Note: the PDK is modified. The flow below ran on IHP SG13G2 with a modified .lib file, in which the cells' delays, pin capacitances and power were randomly rescaled. The results are therefore not those of the original IHP SG13G2. The other PDK files (.lef, .gds, wire RC) are unchanged.

## src/rtl/l1d_tag_update_sequencer_pkg.sv

```systemverilog
// Shared L1D tag-pipeline definitions: geometry, index/tag types and the tag op encoding.
package l1d_tag_update_sequencer_pkg;

    localparam int unsigned L1D_NUM_WAYS    = 4;
    localparam int unsigned L1D_NUM_SETS    = 64;
    localparam int unsigned L1D_OFFSET_BITS = 6;
    localparam int unsigned L1D_SET_BITS    = $clog2(L1D_NUM_SETS);
    localparam int unsigned L1D_WAY_BITS    = $clog2(L1D_NUM_WAYS);
    localparam int unsigned L1D_TAG_BITS    = 32 - L1D_SET_BITS - L1D_OFFSET_BITS;

    typedef logic [L1D_TAG_BITS-1:0] l1d_tag_t;
    typedef logic [L1D_SET_BITS-1:0] l1d_set_idx_t;
    typedef logic [L1D_WAY_BITS-1:0] l1d_way_idx_t;

    typedef enum logic {
        TagOpFill  = 1'b0,
        TagOpInval = 1'b1
    } l1d_tag_op_e;

endpackage

```

## src/rtl/l1d_tag_update_sequencer_if.sv

```systemverilog
// Request/completion bus between a tag-op requester (master) and the sequencer (slave).
interface l1d_tag_update_sequencer_if #(
    parameter int unsigned NUM_WAYS = l1d_tag_update_sequencer_pkg::L1D_NUM_WAYS
);
    import l1d_tag_update_sequencer_pkg::*;

    localparam int unsigned WAY_BITS = $clog2(NUM_WAYS);

    logic                req_valid;
    logic                req_ready;
    l1d_tag_op_e         req_op;
    logic [31:0]         req_paddr;
    logic                done_valid;
    logic                done_hit;
    logic [WAY_BITS-1:0] done_way;

    modport master (
        output req_valid, req_op, req_paddr,
        input  req_ready, done_valid, done_hit, done_way
    );

    modport slave (
        input  req_valid, req_op, req_paddr,
        output req_ready, done_valid, done_hit, done_way
    );

endinterface

```

## src/rtl/l1d_tag_update_sequencer_oh_to_idx.sv

```systemverilog
// One-hot to binary index; with several bits set the lowest set index wins.
module l1d_tag_update_sequencer_oh_to_idx #(
    parameter  int unsigned WIDTH    = 4,
    localparam int unsigned IDX_BITS = (WIDTH > 1) ? $clog2(WIDTH) : 1
) (
    input  logic [WIDTH-1:0]    oh_i,
    output logic [IDX_BITS-1:0] idx_o,
    output logic                any_o
);

    always_comb begin
        idx_o = '0;
        // Scan downward so the lowest set bit is the last assignment.
        for (int i = WIDTH - 1; i >= 0; i--) begin
            if (oh_i[i]) begin
                idx_o = IDX_BITS'(i);
            end
        end
    end

    assign any_o = |oh_i;

endmodule

```

## src/rtl/l1d_tag_update_sequencer.sv

```systemverilog
// Four-state sequencer: snoop tags, resolve hit/victim, write one tag way, pulse done.
module l1d_tag_update_sequencer
    import l1d_tag_update_sequencer_pkg::*;
#(
    parameter  int unsigned NUM_WAYS = L1D_NUM_WAYS,
    parameter  int unsigned NUM_SETS = L1D_NUM_SETS,
    localparam int unsigned SET_BITS = $clog2(NUM_SETS),
    localparam int unsigned WAY_BITS = $clog2(NUM_WAYS),
    localparam int unsigned TAG_BITS = 32 - SET_BITS - L1D_OFFSET_BITS
) (
    input  logic                         clk,
    input  logic                         reset,
    l1d_tag_update_sequencer_if.slave    req_if,
    output logic                         snoop_en,
    output logic [SET_BITS-1:0]          snoop_set,
    output logic                         lru_fill_en,
    output logic [SET_BITS-1:0]          lru_fill_set,
    input  logic [NUM_WAYS-1:0]          snoop_valid,
    input  logic [NUM_WAYS*TAG_BITS-1:0] snoop_tag,
    input  logic [WAY_BITS-1:0]          fill_lru,
    output logic [NUM_WAYS-1:0]          dtag_update_en_oh,
    output logic [SET_BITS-1:0]          dtag_update_set,
    output logic [TAG_BITS-1:0]          dtag_update_tag,
    output logic                         dtag_update_valid
);

    localparam logic [1:0] StIdle   = 2'd0;
    localparam logic [1:0] StSnoop  = 2'd1;
    localparam logic [1:0] StCheck  = 2'd2;
    localparam logic [1:0] StUpdate = 2'd3;

    logic [1:0]          state_q, state_d;
    l1d_tag_op_e         op_q, op_d;
    logic [SET_BITS-1:0] set_q, set_d;
    logic [TAG_BITS-1:0] tag_q, tag_d;
    logic                hit_any_q, hit_any_d;
    logic [WAY_BITS-1:0] hit_way_q, hit_way_d;
    logic [WAY_BITS-1:0] lru_q, lru_d;

    logic [NUM_WAYS-1:0] hit;
    logic [WAY_BITS-1:0] hit_idx;
    logic                hit_any;
    logic                accept;
    logic                is_fill;
    logic                do_write;
    logic [WAY_BITS-1:0] upd_way;

    always_comb begin
        for (int w = 0; w < NUM_WAYS; w++) begin
            hit[w] = snoop_valid[w] && (snoop_tag[w*TAG_BITS +: TAG_BITS] == tag_q);
        end
    end

    l1d_tag_update_sequencer_oh_to_idx #(
        .WIDTH (NUM_WAYS)
    ) u_oh_to_idx (
        .oh_i  (hit),
        .idx_o (hit_idx),
        .any_o (hit_any)
    );

    assign accept = req_if.req_valid && (state_q == StIdle);

    always_comb begin
        state_d   = state_q;
        op_d      = op_q;
        set_d     = set_q;
        tag_d     = tag_q;
        hit_any_d = hit_any_q;
        hit_way_d = hit_way_q;
        lru_d     = lru_q;
        unique case (state_q)
            StIdle: begin
                if (accept) begin
                    state_d = StSnoop;
                    op_d    = req_if.req_op;
                    set_d   = req_if.req_paddr[L1D_OFFSET_BITS +: SET_BITS];
                    tag_d   = req_if.req_paddr[31 -: TAG_BITS];
                end
            end
            StSnoop: state_d = StCheck;
            StCheck: begin
                // Tag stage answers one cycle after the snoop, so capture here.
                state_d   = StUpdate;
                hit_any_d = hit_any;
                hit_way_d = hit_idx;
                lru_d     = fill_lru;
            end
            StUpdate: state_d = StIdle;
            default:  state_d = StIdle;
        endcase
    end

    always_ff @(posedge clk or posedge reset) begin
        if (reset) begin
            state_q   <= StIdle;
            op_q      <= TagOpFill;
            set_q     <= '0;
            tag_q     <= '0;
            hit_any_q <= 1'b0;
            hit_way_q <= '0;
            lru_q     <= '0;
        end else begin
            state_q   <= state_d;
            op_q      <= op_d;
            set_q     <= set_d;
            tag_q     <= tag_d;
            hit_any_q <= hit_any_d;
            hit_way_q <= hit_way_d;
            lru_q     <= lru_d;
        end
    end

    assign is_fill  = (op_q == TagOpFill);
    // A fill that already hits refreshes the hit way rather than evicting the victim.
    assign upd_way  = (is_fill && !hit_any_q) ? lru_q : hit_way_q;
    assign do_write = is_fill || hit_any_q;

    always_comb begin
        req_if.req_ready   = (state_q == StIdle);
        req_if.done_valid  = 1'b0;
        req_if.done_hit    = 1'b0;
        req_if.done_way    = '0;
        snoop_en           = 1'b0;
        snoop_set          = '0;
        lru_fill_en        = 1'b0;
        lru_fill_set       = '0;
        dtag_update_en_oh  = '0;
        dtag_update_set    = '0;
        dtag_update_tag    = '0;
        dtag_update_valid  = 1'b0;
        if (state_q == StSnoop) begin
            snoop_en     = 1'b1;
            snoop_set    = set_q;
            lru_fill_en  = is_fill;
            lru_fill_set = is_fill ? set_q : '0;
        end
        if (state_q == StUpdate) begin
            req_if.done_valid = 1'b1;
            req_if.done_hit   = hit_any_q;
            req_if.done_way   = do_write ? upd_way : '0;
            dtag_update_set   = set_q;
            dtag_update_tag   = tag_q;
            dtag_update_valid = is_fill;
            if (do_write) begin
                dtag_update_en_oh = NUM_WAYS'(1) << upd_way;
            end
        end
    end

    a_single_hit : assert property (@(posedge clk) disable iff (reset)
        (state_q == StCheck) |-> $onehot0(hit));

    a_en_onehot0 : assert property (@(posedge clk) disable iff (reset)
        $onehot0(dtag_update_en_oh));

endmodule

```

## src/flat_wrapper.sv

```systemverilog
// flat-port wrapper written by rule: the top's interface ports become plain ports
module l1d_tag_update_sequencer_flat import l1d_tag_update_sequencer_pkg::*;
#(
    parameter  int unsigned NUM_WAYS = L1D_NUM_WAYS,
    parameter  int unsigned NUM_SETS = L1D_NUM_SETS,
    localparam int unsigned SET_BITS = $clog2(NUM_SETS),
    localparam int unsigned WAY_BITS = $clog2(NUM_WAYS),
    localparam int unsigned TAG_BITS = 32 - SET_BITS - L1D_OFFSET_BITS
)
  (clk, reset, snoop_en, snoop_set, lru_fill_en, lru_fill_set, snoop_valid, snoop_tag, fill_lru, dtag_update_en_oh, dtag_update_set, dtag_update_tag, dtag_update_valid, req_if_req_valid, req_if_req_op, req_if_req_paddr, req_if_req_ready, req_if_done_valid, req_if_done_hit, req_if_done_way);
  l1d_tag_update_sequencer_if #(.NUM_WAYS(NUM_WAYS)) req_if_i ();
  input  logic clk;
  input  logic reset;
  output logic snoop_en;
  output logic [SET_BITS-1:0] snoop_set;
  output logic lru_fill_en;
  output logic [SET_BITS-1:0] lru_fill_set;
  input  logic [NUM_WAYS-1:0] snoop_valid;
  input  logic [NUM_WAYS*TAG_BITS-1:0] snoop_tag;
  input  logic [WAY_BITS-1:0] fill_lru;
  output logic [NUM_WAYS-1:0] dtag_update_en_oh;
  output logic [SET_BITS-1:0] dtag_update_set;
  output logic [TAG_BITS-1:0] dtag_update_tag;
  output logic dtag_update_valid;
  input wire logic [$bits(req_if_i.req_valid)-1:0] req_if_req_valid;
  input wire logic [$bits(req_if_i.req_op)-1:0] req_if_req_op;
  input wire logic [$bits(req_if_i.req_paddr)-1:0] req_if_req_paddr;
  output wire logic [$bits(req_if_i.req_ready)-1:0] req_if_req_ready;
  output wire logic [$bits(req_if_i.done_valid)-1:0] req_if_done_valid;
  output wire logic [$bits(req_if_i.done_hit)-1:0] req_if_done_hit;
  output wire logic [$bits(req_if_i.done_way)-1:0] req_if_done_way;
  assign req_if_i.req_valid = req_if_req_valid;
  assign req_if_i.req_op = req_if_req_op;
  assign req_if_i.req_paddr = req_if_req_paddr;
  assign req_if_req_ready = req_if_i.req_ready;
  assign req_if_done_valid = req_if_i.done_valid;
  assign req_if_done_hit = req_if_i.done_hit;
  assign req_if_done_way = req_if_i.done_way;
  l1d_tag_update_sequencer #(.NUM_WAYS(NUM_WAYS), .NUM_SETS(NUM_SETS)) u_core (.clk(clk), .reset(reset), .req_if(req_if_i), .snoop_en(snoop_en), .snoop_set(snoop_set), .lru_fill_en(lru_fill_en), .lru_fill_set(lru_fill_set), .snoop_valid(snoop_valid), .snoop_tag(snoop_tag), .fill_lru(fill_lru), .dtag_update_en_oh(dtag_update_en_oh), .dtag_update_set(dtag_update_set), .dtag_update_tag(dtag_update_tag), .dtag_update_valid(dtag_update_valid));
endmodule
```

## config.mk

```make
export PLATFORM = ihp-sg13g2
export DESIGN_NAME = l1d_tag_update_sequencer_flat
export DESIGN_NICKNAME = d
export VERILOG_FILES = /design/src/rtl/l1d_tag_update_sequencer_pkg.sv /design/src/rtl/l1d_tag_update_sequencer_if.sv /design/src/rtl/l1d_tag_update_sequencer_oh_to_idx.sv /design/src/rtl/l1d_tag_update_sequencer.sv /design/src/flat_wrapper.sv
export SDC_FILE = /design/constraint.sdc
export NUM_CORES = 1
export LEC_CHECK = 0
export BUFFER_PORTS_ARGS = -buffer_cell sg13g2_buf_2
export CORE_MARGIN = 20
export CORE_UTILIZATION = 35
export CTS_CLUSTER_SIZE = 7
export DETAILED_ROUTE_END_ITERATION = 16
export LIB_FILES = /design/modified/sg13g2_stdcell_typ_1p20V_25C.lib
export RECOVER_POWER = 100
export SLEW_MARGIN = 15
export SYNTH_ARGS = -nofsm -noshare
export SYNTH_HDL_FRONTEND = slang
export SYNTH_SLANG_ARGS = --single-unit
```

## constraint.sdc

```tcl
create_clock -name clk -period 2.25 [get_ports clk]
set_input_delay 0.1125 -clock clk [delete_from_list [all_inputs] [get_ports clk]]
set_output_delay 0.1125 -clock clk [all_outputs]
set_load 0.01 [all_outputs]
```

## ihp-sg13g2_excerpts/config.mk

```make
# Excerpt of ihp-sg13g2/config.mk
# The design's config.mk overrides what is set with ?=.
export DONT_USE_CELLS += \
sg13g2_lgcp_1 \
sg13g2_sighold \
sg13g2_slgcp_1 \
sg13g2_dfrbp_2
export IO_PLACER_V ?= Metal2
export IO_PLACER_H ?= Metal3
export CORE_MARGIN ?= 17.5
export PLACE_DENSITY ?= 0.65
export MIN_ROUTING_LAYER    ?= Metal2
export MAX_ROUTING_LAYER    ?= Metal5
```

## ihp-sg13g2_excerpts/tech.lef

```lef
# Excerpt of ihp-sg13g2/lef/sg13g2_tech.lef
LAYER Metal1
  TYPE ROUTING ;
  DIRECTION HORIZONTAL ;
  PITCH 0.42 ;
  WIDTH 0.16 ;
END Metal1
LAYER Metal2
  TYPE ROUTING ;
  DIRECTION VERTICAL ;
  PITCH 0.48 ;
  WIDTH 0.20 ;
END Metal2
LAYER Metal3
  TYPE ROUTING ;
  DIRECTION HORIZONTAL ;
  PITCH 0.42 ;
  WIDTH 0.20 ;
END Metal3
LAYER Metal4
  TYPE ROUTING ;
  DIRECTION VERTICAL ;
  PITCH 0.48 ;
  WIDTH 0.20 ;
END Metal4
LAYER Metal5
  TYPE ROUTING ;
  DIRECTION HORIZONTAL ;
  PITCH 0.42 ;
  WIDTH 0.20 ;
END Metal5
# Excerpt of ihp-sg13g2/lef/sg13g2_stdcell.lef
SITE CoreSite
  CLASS CORE ;
  SIZE 0.48 BY 3.78 ;
END CoreSite
```

## ihp-sg13g2_excerpts/setRC.tcl

```tcl
# Excerpt of ihp-sg13g2/setRC.tcl
# kohm/um and pF/um, for estimates until the routed wires are extracted.
set_layer_rc -layer Metal2 -resistance 2.53519E-03 -capacitance 1.69121E-04
set_layer_rc -layer Metal3 -resistance 1.54329E-03 -capacitance 1.82832E-04
set_layer_rc -layer Metal4 -resistance 6.31424E-04 -capacitance 1.66454E-04
set_layer_rc -layer Metal5 -resistance 6.84051E-04 -capacitance 8.57431E-05
set_wire_rc -signal -resistance 2.07259E-03 -capacitance 1.73072E-04
set_wire_rc -clock -resistance 2.48603E-03 -capacitance 1.44812E-04
```

## ihp-sg13g2_excerpts/modified/cells.lib

```liberty
/* modified .lib: these are not the original PDK's values */
/* Excerpt of the modified library that the flow read. Cells: for some kinds of gate, the type with
   the most total area after synthesis of the first run. Some cells of the worst setup path after
   layout of the first run are included. Delay tables are given for some arcs of that path, cut to
   the rows and columns near its slews and loads. Further tables are examples, with their first few
   index points only. Other cells, attributes and tables are omitted. */
/* /design/modified/sg13g2_stdcell_typ_1p20V_25C.lib (modified) */
library (sg13g2_stdcell_typ_1p20V_25C) {
  delay_model : table_lookup;
  capacitive_load_unit (1,pf);
  leakage_power_unit : "1pW";
  time_unit : "1ns";
  voltage_unit : "1V";
  input_threshold_pct_fall : 50;
  input_threshold_pct_rise : 50;
  nom_voltage : 1.2;
  output_threshold_pct_fall : 50;
  output_threshold_pct_rise : 50;
  slew_lower_threshold_pct_fall : 20;
  slew_lower_threshold_pct_rise : 20;
  slew_upper_threshold_pct_fall : 80;
  slew_upper_threshold_pct_rise : 80;
  power_lut_template (POWER_7x7ds1) {
    variable_1 : input_transition_time;
    variable_2 : total_output_net_capacitance;
  }
  lu_table_template (TIMING_DELAY_7x7ds1) {
    variable_1 : input_net_transition;
    variable_2 : total_output_net_capacitance;
  }
  power_lut_template (passive_POWER_7x1ds1) {
    variable_1 : input_transition_time;
  }
  cell (sg13g2_a22oi_1) {
    area : 10.8486;
    cell_leakage_power : 115.258;
    pin (Y) {
      direction : "output";
      function : "!((A1*A2)+(B1*B2))";
      timing () {
        related_pin : "A1";
        timing_sense : negative_unate;
        timing_type : combinational;
        cell_rise (TIMING_DELAY_7x7ds1) {
          index_1 ("0.0186, 0.0966");
          index_2 ("0.001, 0.0234, 0.039");
          values ( \
            "0.0627273, 0.215238, 0.31986", \
            "0.0951525, 0.253873, 0.358927" \
          );
        }
      }
    }
    pin (A1) {
      direction : "input";
      capacitance : 0.00307257;
    }
    pin (A2) {
      direction : "input";
      capacitance : 0.00306473;
    }
    pin (B1) {
      direction : "input";
      capacitance : 0.00300749;
    }
    pin (B2) {
      direction : "input";
      capacitance : 0.00298524;
    }
  }
  cell (sg13g2_and2_1) {
    area : 9.072;
    cell_leakage_power : 130.73;
    pin (X) {
      direction : "output";
      function : "(A*B)";
      timing () {
        related_pin : "B";
        timing_sense : positive_unate;
        timing_type : combinational;
        cell_rise (TIMING_DELAY_7x7ds1) {
          index_1 ("0.0966, 0.174, 0.3294, 0.6408");
          index_2 ("0.001, 0.0234");
          values ( \
            "0.0773543, 0.130275", \
            "0.0933736, 0.147204", \
            "0.116481, 0.17223", \
            "0.14812, 0.209749" \
          );
        }
      }
    }
    pin (A) {
      direction : "input";
      capacitance : 0.00249171;
    }
    pin (B) {
      direction : "input";
      capacitance : 0.0024854;
    }
  }
  cell (sg13g2_buf_1) {
    area : 7.2576;
    pin (X) {
      direction : "output";
      function : "A";
      timing () {
        related_pin : "A";
        timing_sense : positive_unate;
        timing_type : combinational;
        cell_rise (TIMING_DELAY_7x7ds1) {
          index_1 ("0.0186, 0.0966, 0.174");
          index_2 ("0.001, 0.0234");
          values ( \
            "0.0362817, 0.08418", \
            "0.0605712, 0.108936", \
            "0.0757652, 0.124669" \
          );
        }
      }
    }
    pin (A) {
      direction : "input";
      capacitance : 0.00210495;
    }
  }
  cell (sg13g2_buf_8) {
    area : 23.5872;
    cell_leakage_power : 394.833;
    pin (X) {
      direction : "output";
      function : "A";
    }
    pin (A) {
      direction : "input";
      capacitance : 0.00796618;
    }
  }
  cell (sg13g2_dfrbpq_1) {
    area : 48.9888;
    cell_leakage_power : 382.887;
    pin (Q) {
      direction : "output";
      function : "IQ";
      timing () {
        related_pin : "CLK";
        timing_sense : non_unate;
        timing_type : rising_edge;
        cell_rise (TIMING_DELAY_7x7ds1) {
          index_1 ("0.0186, 0.0966");
          index_2 ("0.0234, 0.039, 0.0648");
          values ( \
            "0.230418, 0.275467, 0.350212", \
            "0.27009, 0.315259, 0.389632" \
          );
        }
      }
    }
    pin (CLK) {
      direction : "input";
      capacitance : 0.00254811;
      internal_power () {
        rise_power (passive_POWER_7x1ds1) {
          index_1 ("0.0186, 0.0966, 0.174");
          values ( \
            "0.0109363, 0.0105539, 0.01058" \
          );
        }
      }
    }
    pin (D) {
      direction : "input";
      capacitance : 0.00130605;
    }
    pin (RESET_B) {
      direction : "input";
      capacitance : 0.00467973;
    }
    ff (IQ,IQN) {
      clear : "RESET_B'";
      clocked_on : "CLK";
      next_state : "D";
    }
  }
  cell (sg13g2_inv_1) {
    area : 5.4432;
    cell_leakage_power : 57.3329;
    pin (Y) {
      direction : "output";
      function : "!(A)";
      timing () {
        related_pin : "A";
        timing_sense : negative_unate;
        timing_type : combinational;
        cell_rise (TIMING_DELAY_7x7ds1) {
          index_1 ("0.0186, 0.0966, 0.174");
          index_2 ("0.001, 0.0234");
          values ( \
            "0.0199478, 0.08235", \
            "0.0386384, 0.123558", \
            "0.0479755, 0.156199" \
          );
        }
      }
    }
    pin (A) {
      direction : "input";
      capacitance : 0.0026954;
    }
  }
  cell (sg13g2_mux2_1) {
    area : 18.144;
    cell_leakage_power : 160.12;
    pin (X) {
      direction : "output";
      function : "(!S*A0)+(S*A1)";
      timing () {
        related_pin : "A0";
        timing_sense : positive_unate;
        timing_type : combinational;
        cell_rise (TIMING_DELAY_7x7ds1) {
          index_1 ("0.0186, 0.0966");
          index_2 ("0.001, 0.0234, 0.039");
          values ( \
            "0.0956479, 0.181146, 0.234887", \
            "0.138643, 0.224544, 0.278402" \
          );
        }
      }
      internal_power () {
        related_pin : "S";
        rise_power (POWER_7x7ds1) {
          index_1 ("0.0186, 0.0966, 0.174");
          index_2 ("0.001, 0.0234");
          values ( \
            "0.00853216, 0.00888993", \
            "0.0084463, 0.00878593", \
            "0.00841698, 0.00869005" \
          );
        }
      }
    }
    pin (A0) {
      direction : "input";
      capacitance : 0.00219663;
    }
    pin (A1) {
      direction : "input";
      capacitance : 0.00227884;
    }
    pin (S) {
      direction : "input";
      capacitance : 0.00398974;
    }
  }
  cell (sg13g2_nand4_1) {
    area : 10.8864;
    cell_leakage_power : 85.1618;
    pin (Y) {
      direction : "output";
      function : "!(A*B*C*D)";
      timing () {
        related_pin : "A";
        timing_sense : negative_unate;
        timing_type : combinational;
        cell_rise (TIMING_DELAY_7x7ds1) {
          index_1 ("0.0186, 0.0966, 0.174");
          index_2 ("0.001, 0.0234, 0.039");
          values ( \
            "0.0269819, 0.0898449, 0.132649", \
            "0.052, 0.132658, 0.176755", \
            "0.0644209, 0.166799, 0.215814" \
          );
        }
      }
    }
    pin (A) {
      direction : "input";
      capacitance : 0.00238295;
    }
    pin (B) {
      direction : "input";
      capacitance : 0.00249858;
    }
    pin (C) {
      direction : "input";
      capacitance : 0.00251413;
    }
    pin (D) {
      direction : "input";
      capacitance : 0.00248945;
    }
  }
  cell (sg13g2_nor2b_1) {
    area : 9.072;
    pin (Y) {
      direction : "output";
      function : "!(A+!B_N)";
      timing () {
        related_pin : "B_N";
        timing_sense : positive_unate;
        timing_type : combinational;
        cell_rise (TIMING_DELAY_7x7ds1) {
          index_1 ("0.0966, 0.174, 0.3294");
          index_2 ("0.0234, 0.039");
          values ( \
            "0.229875, 0.317244", \
            "0.250964, 0.338301", \
            "0.281487, 0.369028" \
          );
        }
      }
    }
    pin (A) {
      direction : "input";
      capacitance : 0.00245572;
    }
    pin (B_N) {
      direction : "input";
      capacitance : 0.00190338;
    }
  }
  cell (sg13g2_nor4_1) {
    area : 10.8864;
    cell_leakage_power : 81.8047;
    pin (Y) {
      direction : "output";
      function : "!(A+B+C+D)";
    }
    pin (A) {
      direction : "input";
      capacitance : 0.00250887;
    }
    pin (B) {
      direction : "input";
      capacitance : 0.00252252;
    }
    pin (C) {
      direction : "input";
      capacitance : 0.00249676;
    }
    pin (D) {
      direction : "input";
      capacitance : 0.00237938;
    }
  }
  cell (sg13g2_o21ai_1) {
    area : 9.072;
    cell_leakage_power : 63.32;
    pin (Y) {
      direction : "output";
      function : "!((A1+A2)*B1)";
      timing () {
        related_pin : "A1";
        timing_sense : negative_unate;
        timing_type : combinational;
        cell_rise (TIMING_DELAY_7x7ds1) {
          index_1 ("0.0186, 0.0966");
          index_2 ("0.001, 0.0234");
          values ( \
            "0.0621626, 0.207973", \
            "0.0886739, 0.23811" \
          );
        }
      }
    }
    pin (A1) {
      direction : "input";
      capacitance : 0.00276467;
    }
    pin (A2) {
      direction : "input";
      capacitance : 0.00273929;
    }
    pin (B1) {
      direction : "input";
      capacitance : 0.0026319;
    }
  }
  cell (sg13g2_or2_2) {
    area : 10.8864;
    cell_leakage_power : 94.1466;
    pin (X) {
      direction : "output";
      function : "(A+B)";
      timing () {
        related_pin : "A";
        timing_sense : positive_unate;
        timing_type : combinational;
        cell_rise (TIMING_DELAY_7x7ds1) {
          index_1 ("0.0186, 0.0966");
          index_2 ("0.001, 0.0468");
          values ( \
            "0.0505988, 0.105022", \
            "0.0821727, 0.13718" \
          );
        }
      }
    }
    pin (A) {
      direction : "input";
      capacitance : 0.00196487;
    }
    pin (B) {
      direction : "input";
      capacitance : 0.0018269;
    }
  }
  cell (sg13g2_xnor2_1) {
    area : 14.5152;
    cell_leakage_power : 181.133;
    pin (Y) {
      direction : "output";
      function : "!(A^B)";
      timing () {
        related_pin : "A";
        timing_sense : non_unate;
        timing_type : combinational;
        cell_rise (TIMING_DELAY_7x7ds1) {
          index_1 ("0.0186, 0.0966");
          index_2 ("0.001, 0.0234");
          values ( \
            "0.0435169, 0.149132", \
            "0.0655502, 0.174866" \
          );
        }
      }
      internal_power () {
        related_pin : "B";
        rise_power (POWER_7x7ds1) {
          index_1 ("0.0186, 0.0966, 0.174");
          index_2 ("0.001, 0.0234");
          values ( \
            "0.00867058, 0.00863454", \
            "0.00830304, 0.00847488", \
            "0.00830912, 0.00849008" \
          );
        }
      }
    }
    pin (A) {
      direction : "input";
      capacitance : 0.00635262;
    }
    pin (B) {
      direction : "input";
      capacitance : 0.00574979;
    }
  }
}
```

Results with the modified .lib:
## Cells and area after synthesis of the first run, for the excerpt's cell types

Instances and area:

| cell | number | total area (µm²) |
|---|---|---|
| dfrbpq_1 | 34 | 1665.6 |
| xnor2_1 | 60 | 870.9 |
| mux2_1 | 29 | 526.2 |
| and2_1 | 42 | 381.0 |
| buf_8 | 13 | 306.6 |
| nand4_1 | 14 | 152.4 |
| nor4_1 | 6 | 65.3 |
| nor2b_1 | 5 | 45.4 |
| buf_1 | 6 | 43.5 |
| o21ai_1 | 3 | 27.2 |
| a22oi_1 | 2 | 21.7 |
| inv_1 | 3 | 16.3 |
| or2_2 | 1 | 10.9 |
| types not in the excerpt (16) | 55 | 702.2 |
| all cells | 273 | 4835.3 |

## Cell delays on the worst setup path of the routed design of the first run

With extracted wires. A load is pins plus wire; the timer also models wire resistance, so a delay can differ from the table's value at that load.

| launch | value |
|---|---|
| path type | register to output |
| clock arrival at the launching flip-flop | 0.1507 ns |

Arc by arc:

| cell | pins | edges | wire delay to the input (ns) | input transition (ns) | output load (pF) | arc delay (ns) |
|---|---|---|---|---|---|---|
| dfrbpq_1 | CLK -> Q | rise -> rise | 0.0000 | 0.0266 | 0.0248 | 0.2382 |
| nor2b_1 | B_N -> Y | rise -> rise | 0.0003 | 0.1107 | 0.0313 | 0.2776 |
| nor2b_1 | B_N -> Y | rise -> rise | 0.0002 | 0.2609 | 0.0334 | 0.3237 |
| and2_1 | B -> X | rise -> rise | 0.0005 | 0.2773 | 0.0047 | 0.1179 |
| buf_1 | A -> X | rise -> rise | 0.0000 | 0.0293 | 0.0162 | 0.0720 |

| end of the path | value |
|---|---|
| arrival time | 1.1815 ns |
| data required time | 2.1375 ns |
| setup slack | 0.9560 ns |

Results with the modified .lib:
==> qor.yml, run 1 <==
status: "finished, final reports clean"
period_needed_ns: 1.29
synth_compound_area_share_pct: 1.46
finish.net_count: 556
critPathCaptureType: "output pin"
vias: 2258
wirelength_um: 13800
max_freq_mhz: 773
busiest_layer: "Metal2"
dieArea_um2: 24800
diodes: 0
final_common_cell: "buf_2"
cts.sinks: 34
synth-xor-area-share_pct: 24.3
whs_path_depth: 3
startpoint_type: "flop"
yosys_warnings: 1
hold_viol: 0
cts_made_buffers: 9
crit_start: "u_core.state_q[0]"
final_cell_mix: "115 x buf_2, 61 x buf_1, 60 x xnor2_1"
r2r_end: "u_core.hit_any_q"
final_antenna_net_count: 0
setup_viol: 0
dp_cells: 423
grt-ovfl-total: 0
tritoncts: "done"
hpwl_um: 12000
drv_fanout: 0
grt_max_degree: 9
tns_ns: 0
synth_cells: 273
row_count: 30
ys_seq_area_share_pct: 34.4
wl_per_cell_um: 31.5
die_y_um: 158
finalMaxSlewViolations: 0
h-tree-depth: 3
wl_metal2_um: 7440
p_per_area_nw_per_um2: 518
viasPerCell: 5.16
synth_comb_area_leader: "XOR/XNOR gates"
portBuffers: 165
p_leak_uw: 0.349
synthSimpleGateAreaFrac_pct: 18.6
finalNonFillerCells: 438
crit_required_ns: 2.14
start_util_pct: 36.4
grt_pass1_wl_um: 19400
reg2reg_depth: 6
drt_iter0_markers: 68
finClkSkew_ns: 0.00567
syn_nets: 395
metal3_length_um: 6190
ff2ff_setup_slack_ns: 0.96
wl_metal4_um: 185
clk_pin_slew_ns: 0.03
relSlewSlack_pct: 88.9
crit_fanout: 8
first_pass_iters: 4
syn-cell-area_um2: 4840
taps: 0
hold_path.class: "input port to flop"
maxCapViolations: 0
ir_drop_mv: 6.13
ys_types: 29
muxShareOfSynthArea_pct: 11.3
antenna_found_initial: 0
core_um2: 13300
cts_max_path_buffers: 2
area_growth_pct: 24.6
synth.avg_cell_area_um2: 17.7
endpoint: "lru_fill_set[2]"
rsz0062_at_grt: "no"
use_metal4_pct: 0.187
grtUsagemetal2_pct: 18.4
clock-root-buffer: "buf_4"
r2r_start: "u_core.tag_q[14]"
tightest_slew_ns: 0.277
worst_ep_arrival_time_ns: 1.18
grt_usage_pct: 7.47
cts_hold_buf: 0
ioPinCount: 172
die_w_um: 158
drive_gt1_share_pct: 29.5
ys_ff_latch: 34
grt_pass1_vias: 2541
gp_congestion: 0.594
drcViolationCount: 0
cts_setup_buffers: 0
metal3_usage_pct: 12.0
ctsResizeCount: 0
critPathKind: "flop to output pin"
finalCritPeriodShare_pct: 57.5
clock_latency_ns: 0.16
-- synthesized netlist by cell type, drive strengths merged --
library cell   n  area share [%]
xnor2         60              18
and2          42             7.9
dfrbpq        34              34
mux2          30              11
buf           26             9.5
xor2          21             6.3
nand4         14             3.2
nor4           9             2.7
nor2           8             1.2
nor2b          5            0.94
nand3          4            0.75
inv            3            0.34
nand2          3            0.45
o21ai          3            0.56
a22oi          2            0.45
nand2b         2            0.38
or2            2            0.41
a21o           1            0.26
a21oi          1            0.19
and3           1            0.26
and4           1            0.30
nor3           1            0.19
-- flip-flops by register name, summed over array words and instances (netlist names) --
signal	cells
u_core.op_q	1
u_core.state_q	2
u_core.set_q	6
u_core.hit_any_q	1
u_core.lru_q	2
u_core.tag_q	20
u_core.hit_way_q	2
-- worst min path at each step --
stage / slack, ns / from / endpoint
2_1_floorplan: 0.21 / req_if_req_valid / u_core.state_q[0]
5_1_grt: 0.11 / req_if_req_valid / u_core.state_q[0]
6_report: 0.12 / req_if_req_valid / u_core.state_q[0]
3_3_place_gp: 0.27 / req_if_req_valid / u_core.state_q[0]
4_1_cts: 0.11 / req_if_req_valid / u_core.state_q[0]
3_5_place_dp: 0.27 / req_if_req_valid / u_core.state_q[0]
-- critical path, stage by stage (launching register included) --
cell and delay [ns]:
dfrbpq_1 0.24, nor2b_1 0.28, nor2b_1 0.32, and2_1 0.12, buf_1 0.07
-- where the power goes --
part | internal [uW] | switching [uW]
sequential | 1210 | 360
clock | 169 | 145
combinational | 747 | 494
-- layer usage --
| layer | vias up | share of wire [%] |
|---|---|---|
| Metal5 | - | 0 |
| Metal4 | 0 | 1.3 |
| Metal3 | 25 | 45 |
| Metal2 | 984 | 54 |
| Metal1 | 1249 | - |
-- per-stage QoR --
stage	hold WS [ns]	setup WS [ns]	power (uW)	utilization (%)	instance area (um^2)
2_1_floorplan	0.215	1.25	2700	-	4840
3_3_place_gp	0.266	0.965	2870	44.8	5950
3_5_place_dp	0.275	0.942	2900	44.8	5950
4_1_cts	0.112	0.921	3230	46.0	6110
5_1_grt	0.112	0.803	3340	45.4	6020
6_report	0.119	0.956	3120	45.4	6020
-- cells by family (layout without fill, tap and decap cells) --
group	after synthesis	after routing
xor+xnor	81	81
flops	34	34
compound gates	7	7
buf+inv	29	194
simple gates	92	92
mux	30	30
-- final cells by class --
| cell class | instances | area, um^2 |
|---|---|---|
| inverters | 3 | 16.3 |
| clock inverters | 6 | 32.7 |
| repair buffers | 176 | 1490 |
| clock buffers | 9 | 131 |
| fillers | 866 | 7260 |
| multi-input cells | 210 | 2690 |
| flip-flops and latches | 34 | 1670 |
No activity file was read; power rests on OpenSTA's default activity.
==> run 2: changes to the inputs <==
- ABC_AREA: default -> 1
- clock period: 2.25 -> 1.2 ns (I/O delays scaled with it)
Results with the modified .lib:
==> qor.yml, run 2 <==
start_util_pct: 36.9
ys_types: 24
diodes: 0
wl_per_cell_um: 26.3
tns_ns: 0
top_regs: "u_core.tag_q x20, u_core.set_q x6"
synth_top_cell_by_area: "dfrbpq_1"
ir_drop_mv: 17.8
gp_congestion: 0.569
clk_pin_slew_ns: 0.03
finalMaxSlewViolations: 0
final_core_util_pct: 45.2
cts_hold_buf: 0
pre_cts_ws_ns: 0.0886
syn-cell-area_um2: 6000
p_leak_uw: 0.430
worst_ep_arrival_time_ns: 1.15
hpwl_um: 16000
yosysMostFrequentCell: "nor2_1"
ys_ff_latch: 34
grt_pass1_wl_um: 26000
synth_area_leaders: "dfrbpq_1 28%, nor2_1 12%, nand2_1 11%"
synth_flop_cell: "dfrbpq_1"
finClkSkew_ns: 0.00743
hold_path.class: "input port to flop"
largest-register: "u_core.tag_q"
antenna_found_initial: 0
viasPerCell: 5.03
grt_pass1_vias: 3574
yosys_warnings: 1
nFillCells: 1101
area_growth_pct: 22.7
max_freq_mhz: 899
final_cell_mix: "123 x buf_2, 101 x nor2_1, 94 x nand2_1"
status: "finished, final reports clean"
setup_viol: 0
h-tree-depth: 3
crit_required_ns: 1.23
crit_fanout: 6
final_common_cell: "buf_2"
hold_viol: 0
row_count: 33
taps: 0
syn_nets: 628
p_per_area_nw_per_um2: 845
largest_register_ff_count: 20
tightest_slew_ns: 0.251
grt_max_degree: 9
startpoint_type: "flop"
cts_setup_buffers: 0
tritoncts: "done"
drcViolationCount: 0
final_antenna_net_count: 0
power_uw: 6230
synth_cells: 506
grt-ovfl-total: 0
clock-root-buffer: "buf_4"
ioPinCount: 172
vias: 3452
portBuffers: 165
period_needed_ns: 1.11
grt_usage_pct: 8.42
drive_gt1_share_pct: 35.1
critPathCaptureType: "flop"
maxCapViolations: 0
critPathKind: "flop to flop"
regArea_um2: 1670
ys_top_cells_by_count: "100 x nor2_1, 94 x nand2_1, 51 x nand2_2"
ys_seq_area_share_pct: 27.7
cts_made_buffers: 9
ctsResizeCount: 0
cts.sinks: 34
relSlewSlack_pct: 90.0
drv_fanout: 0
wirelength_um: 18000
drt_iter0_markers: 199
synth.top_cell.area_share_pct: 27.7
clock_latency_ns: 0.16
dieArea_um2: 29200
setup_ws_ns: 0.0878
finish.net_count: 804
first_pass_iters: 4
finalCritPeriodShare_pct: 92.7
cts_max_path_buffers: 2
rsz0062_at_grt: "no"
die_y_um: 171
synth.avg_cell_area_um2: 11.9
multi_input_area_um2: 3430
die_w_um: 171
core_um2: 16300
## run 2: cells by family after synthesis
family,after synthesis,share of synthesized area (%)
and+or+nand+nor,308,43.5
AOI/OAI and AO/OA,51,7.71
buffers and inverters,89,15.1
xor gates and xnor gates,21,5.08
muxes,3,0.907
DFF,34,27.7
## run 2: layer usage
| layer | track usage (%) | wire length [um] | up-vias |
|---|---|---|---|
| Metal2 | 22.0 | 9680 | 1462 |
| Metal5 | 0 | 0 | - |
| Metal3 | 12.8 | 7640 | 87 |
| Metal1 | - | - | 1903 |
| Metal4 | 0 | 727 | 0 |
## run 2: worst max-delay path, cell delays in order (launching register included)
cell and delay [ns]:
dfrbpq_1 0.34, nor2_1 0.08, nor2b_1 0.06, nand3_1 0.12, nor2_2 0.10, nand2_2 0.06
nor2b_2 0.06, nand2_1 0.05, nand2_1 0.04, nand2_2 0.05, nand2_2 0.03
## run 2: path summary, 6_finish.rpt
| path | start | to | slack (ns) | cells past startpoint |
|---|---|---|---|---|
| max | u_core.tag_q[16] | u_core.hit_way_q[0] | 0.09 | 10 |
| max in group asynchronous | reset | u_core.hit_way_q[1] | 0.62 | 4 |
| min reg2reg | u_core.hit_way_q[1] | u_core.hit_way_q[1] | 0.31 | 2 |
| min | req_if_req_paddr[24] | u_core.tag_q[12] | 0.06 | 3 |
| max reg2reg | u_core.tag_q[16] | u_core.hit_way_q[0] | 0.09 | 10 |
| min in group asynchronous | reset | u_core.tag_q[15] | 0.22 | 2 |
## run 2: stage by stage
stage,instance area [um^2],hold slack (ns),std cells
6_report,7370,0.0632,686
5_1_grt,7370,0.0523,686
4_1_cts,7450,0.0535,686
3_5_place_dp,7290,0.228,671
3_3_place_gp,7290,0.227,671
2_1_floorplan,6000,0.178,506
## run 2: layout make-up
class                   instances  area share [%]
clock buffers                   9            1.77
clock inverters                 6           0.443
repair buffers                182            21.0
multi-input cells             383            46.5
flip-flops and latches         34            22.6
inverters                      72            7.68
## run 2: report_power, final
group          internal [uW]  switching (uW)  total, uW
clock network            317             296        613
registers               2180             478       2660
logic                   1230            1720       2960
==> run 3: changes to the inputs <==
- CORE_UTILIZATION: 35 -> 42
- PLACE_DENSITY: default -> 0.71
Results with the modified .lib:
==> qor.yml, run 3 (synthesis gave the netlist of run 2 again) <==
status: "finished, final reports clean"
hold_viol: 0
viasPerCell: 5.11
drive_gt1_share_pct: 34.6
reg2reg_depth: 7
top_regs: "u_core.tag_q x20, u_core.set_q x6"
finalCritPeriodShare_pct: 90.6
area_growth_pct: 23.3
grt_pass1_vias: 3600
portBuffers: 165
grt_max_degree: 9
drcViolationCount: 0
dieArea_um2: 25500
largest_register_ff_count: 20
grt-ovfl-total: 0
critPathKind: "flop to flop"
clk_pin_slew_ns: 0.03
p_per_area_nw_per_um2: 840
final_core_util_pct: 54.8
drv_fanout: 0
drt_iter0_markers: 184
max_stage_delay_ns: 0.33
rsz0062_at_grt: "no"
relSlewSlack_pct: 90.5
r2r_end: "u_core.hit_any_q"
cts_hold_buf: 0
row_count: 30
tritoncts: "done"
clock-root-buffer: "buf_4"
start_util_pct: 44.5
h-tree-depth: 3
taps: 0
whs_path_depth: 3
critPathSlowestCell: "dfrbpq_1"
finalMaxSlewViolations: 0
worst_ep_arrival_time_ns: 1.12
tightest_slew_ns: 0.238
ioPinCount: 172
wirelength_um: 17500
diodes: 0
final_antenna_net_count: 0
max_freq_mhz: 920
finish.net_count: 809
cts_max_path_buffers: 2
grt_usage_pct: 9.31
final_common_cell: "buf_2"
cpMostUsedCell: "nand3_1"
gp_congestion: 0.589
cts_setup_buffers: 0
ctsResizeCount: 0
period_needed_ns: 1.09
clock_latency_ns: 0.16
antenna_found_initial: 0
die_y_um: 160
largest-register: "u_core.tag_q"
pre_cts_ws_ns: 0.151
wl_per_cell_um: 25.3
tns_ns: 0
hold_path_startpoint: "req_if_req_paddr[25]"
cts.sinks: 34
core_um2: 13500
maxCapViolations: 0
hold_path.class: "input port to flop"
setup_viol: 0
first_pass_iters: 4
hpwl_um: 15300
ff2ff_setup_slack_ns: 0.11
grt_pass1_wl_um: 25700
crit_chain: "xnor2_1 > nand3_1 > nor2_2 > nand3_1 > nand3_1 > nor2b_1 > nor2b_2"
critPathCaptureType: "flop"
cts_made_buffers: 9
die_w_um: 160
p_leak_uw: 0.299
ir_drop_mv: 12.1
setup_ws_ns: 0.113
crit_required_ns: 1.23
crit_fanout: 6
finClkSkew_ns: 0.00637
vias: 3528
final_cell_mix: "122 x buf_2, 101 x nor2_1, 94 x nand2_1"
r2r_start: "u_core.tag_q[10]"
hold_end: "u_core.tag_q[13]"
startpoint_type: "flop"
## run 3: cell types whose count changed in the layout (fill, tap and decap cells not counted), sizes merged
cell  before  now
buf      191  196
## run 3: cell type report
class	count	area (um^2)
fillers	891	6100
multi-input cells	383	3430
flip-flops and latches	34	1670
repair buffers	187	1580
inverters	72	564
clock buffers	9	131
clock inverters	6	32.7
## run 3: worst max-delay path by stage
stage | from | end | depth (start not counted)
final | u_core.tag_q[10] | u_core.hit_any_q | 7
after global routing | u_core.tag_q[16] | u_core.hit_way_q[1] | 8
after CTS | u_core.tag_q[16] | u_core.hit_way_q[0] | 10
after detailed placement | u_core.tag_q[1] | u_core.hit_way_q[0] | 11
after global placement | u_core.tag_q[16] | u_core.hit_way_q[0] | 10
after floorplan | u_core.tag_q[15] | u_core.hit_way_q[0] | 12
## run 3: metrics by stage
step,instance area [um^2],total power [uW],hold WS (ns),cells
after floorplan,6000,4890,0.178,506
after global placement,7320,5700,0.226,676
after detailed placement,7320,5770,0.228,676
after CTS,7490,6390,0.0564,691
after global routing,7400,6730,0.0548,691
final,7400,6220,0.0650,691
## run 3: per-layer routing
layer,global-route usage (%),routed length [um],vias to the layer above
Metal4,0,661,2
Metal5,0,5,-
Metal1,-,-,1908
Metal2,24.7,9600,1534
Metal3,13.8,7240,84
## run 3: worst max-delay path, delay by kind of cell (launching register included)
| kind | cells | cell delay, ns |
|---|---|---|
| AND/OR/NAND/NOR | 6 | 0.53 |
| flip-flops | 1 | 0.33 |
| XOR/XNOR | 1 | 0.12 |
## run 3: where the power goes
| group | total, uW | internal (uW) | switching (uW) |
|---|---|---|---|
| combinational | 2960 | 1250 | 1720 |
| sequential | 2650 | 2180 | 466 |
| clock | 608 | 317 | 290 |
| total | 6220 | 3740 | 2480 |
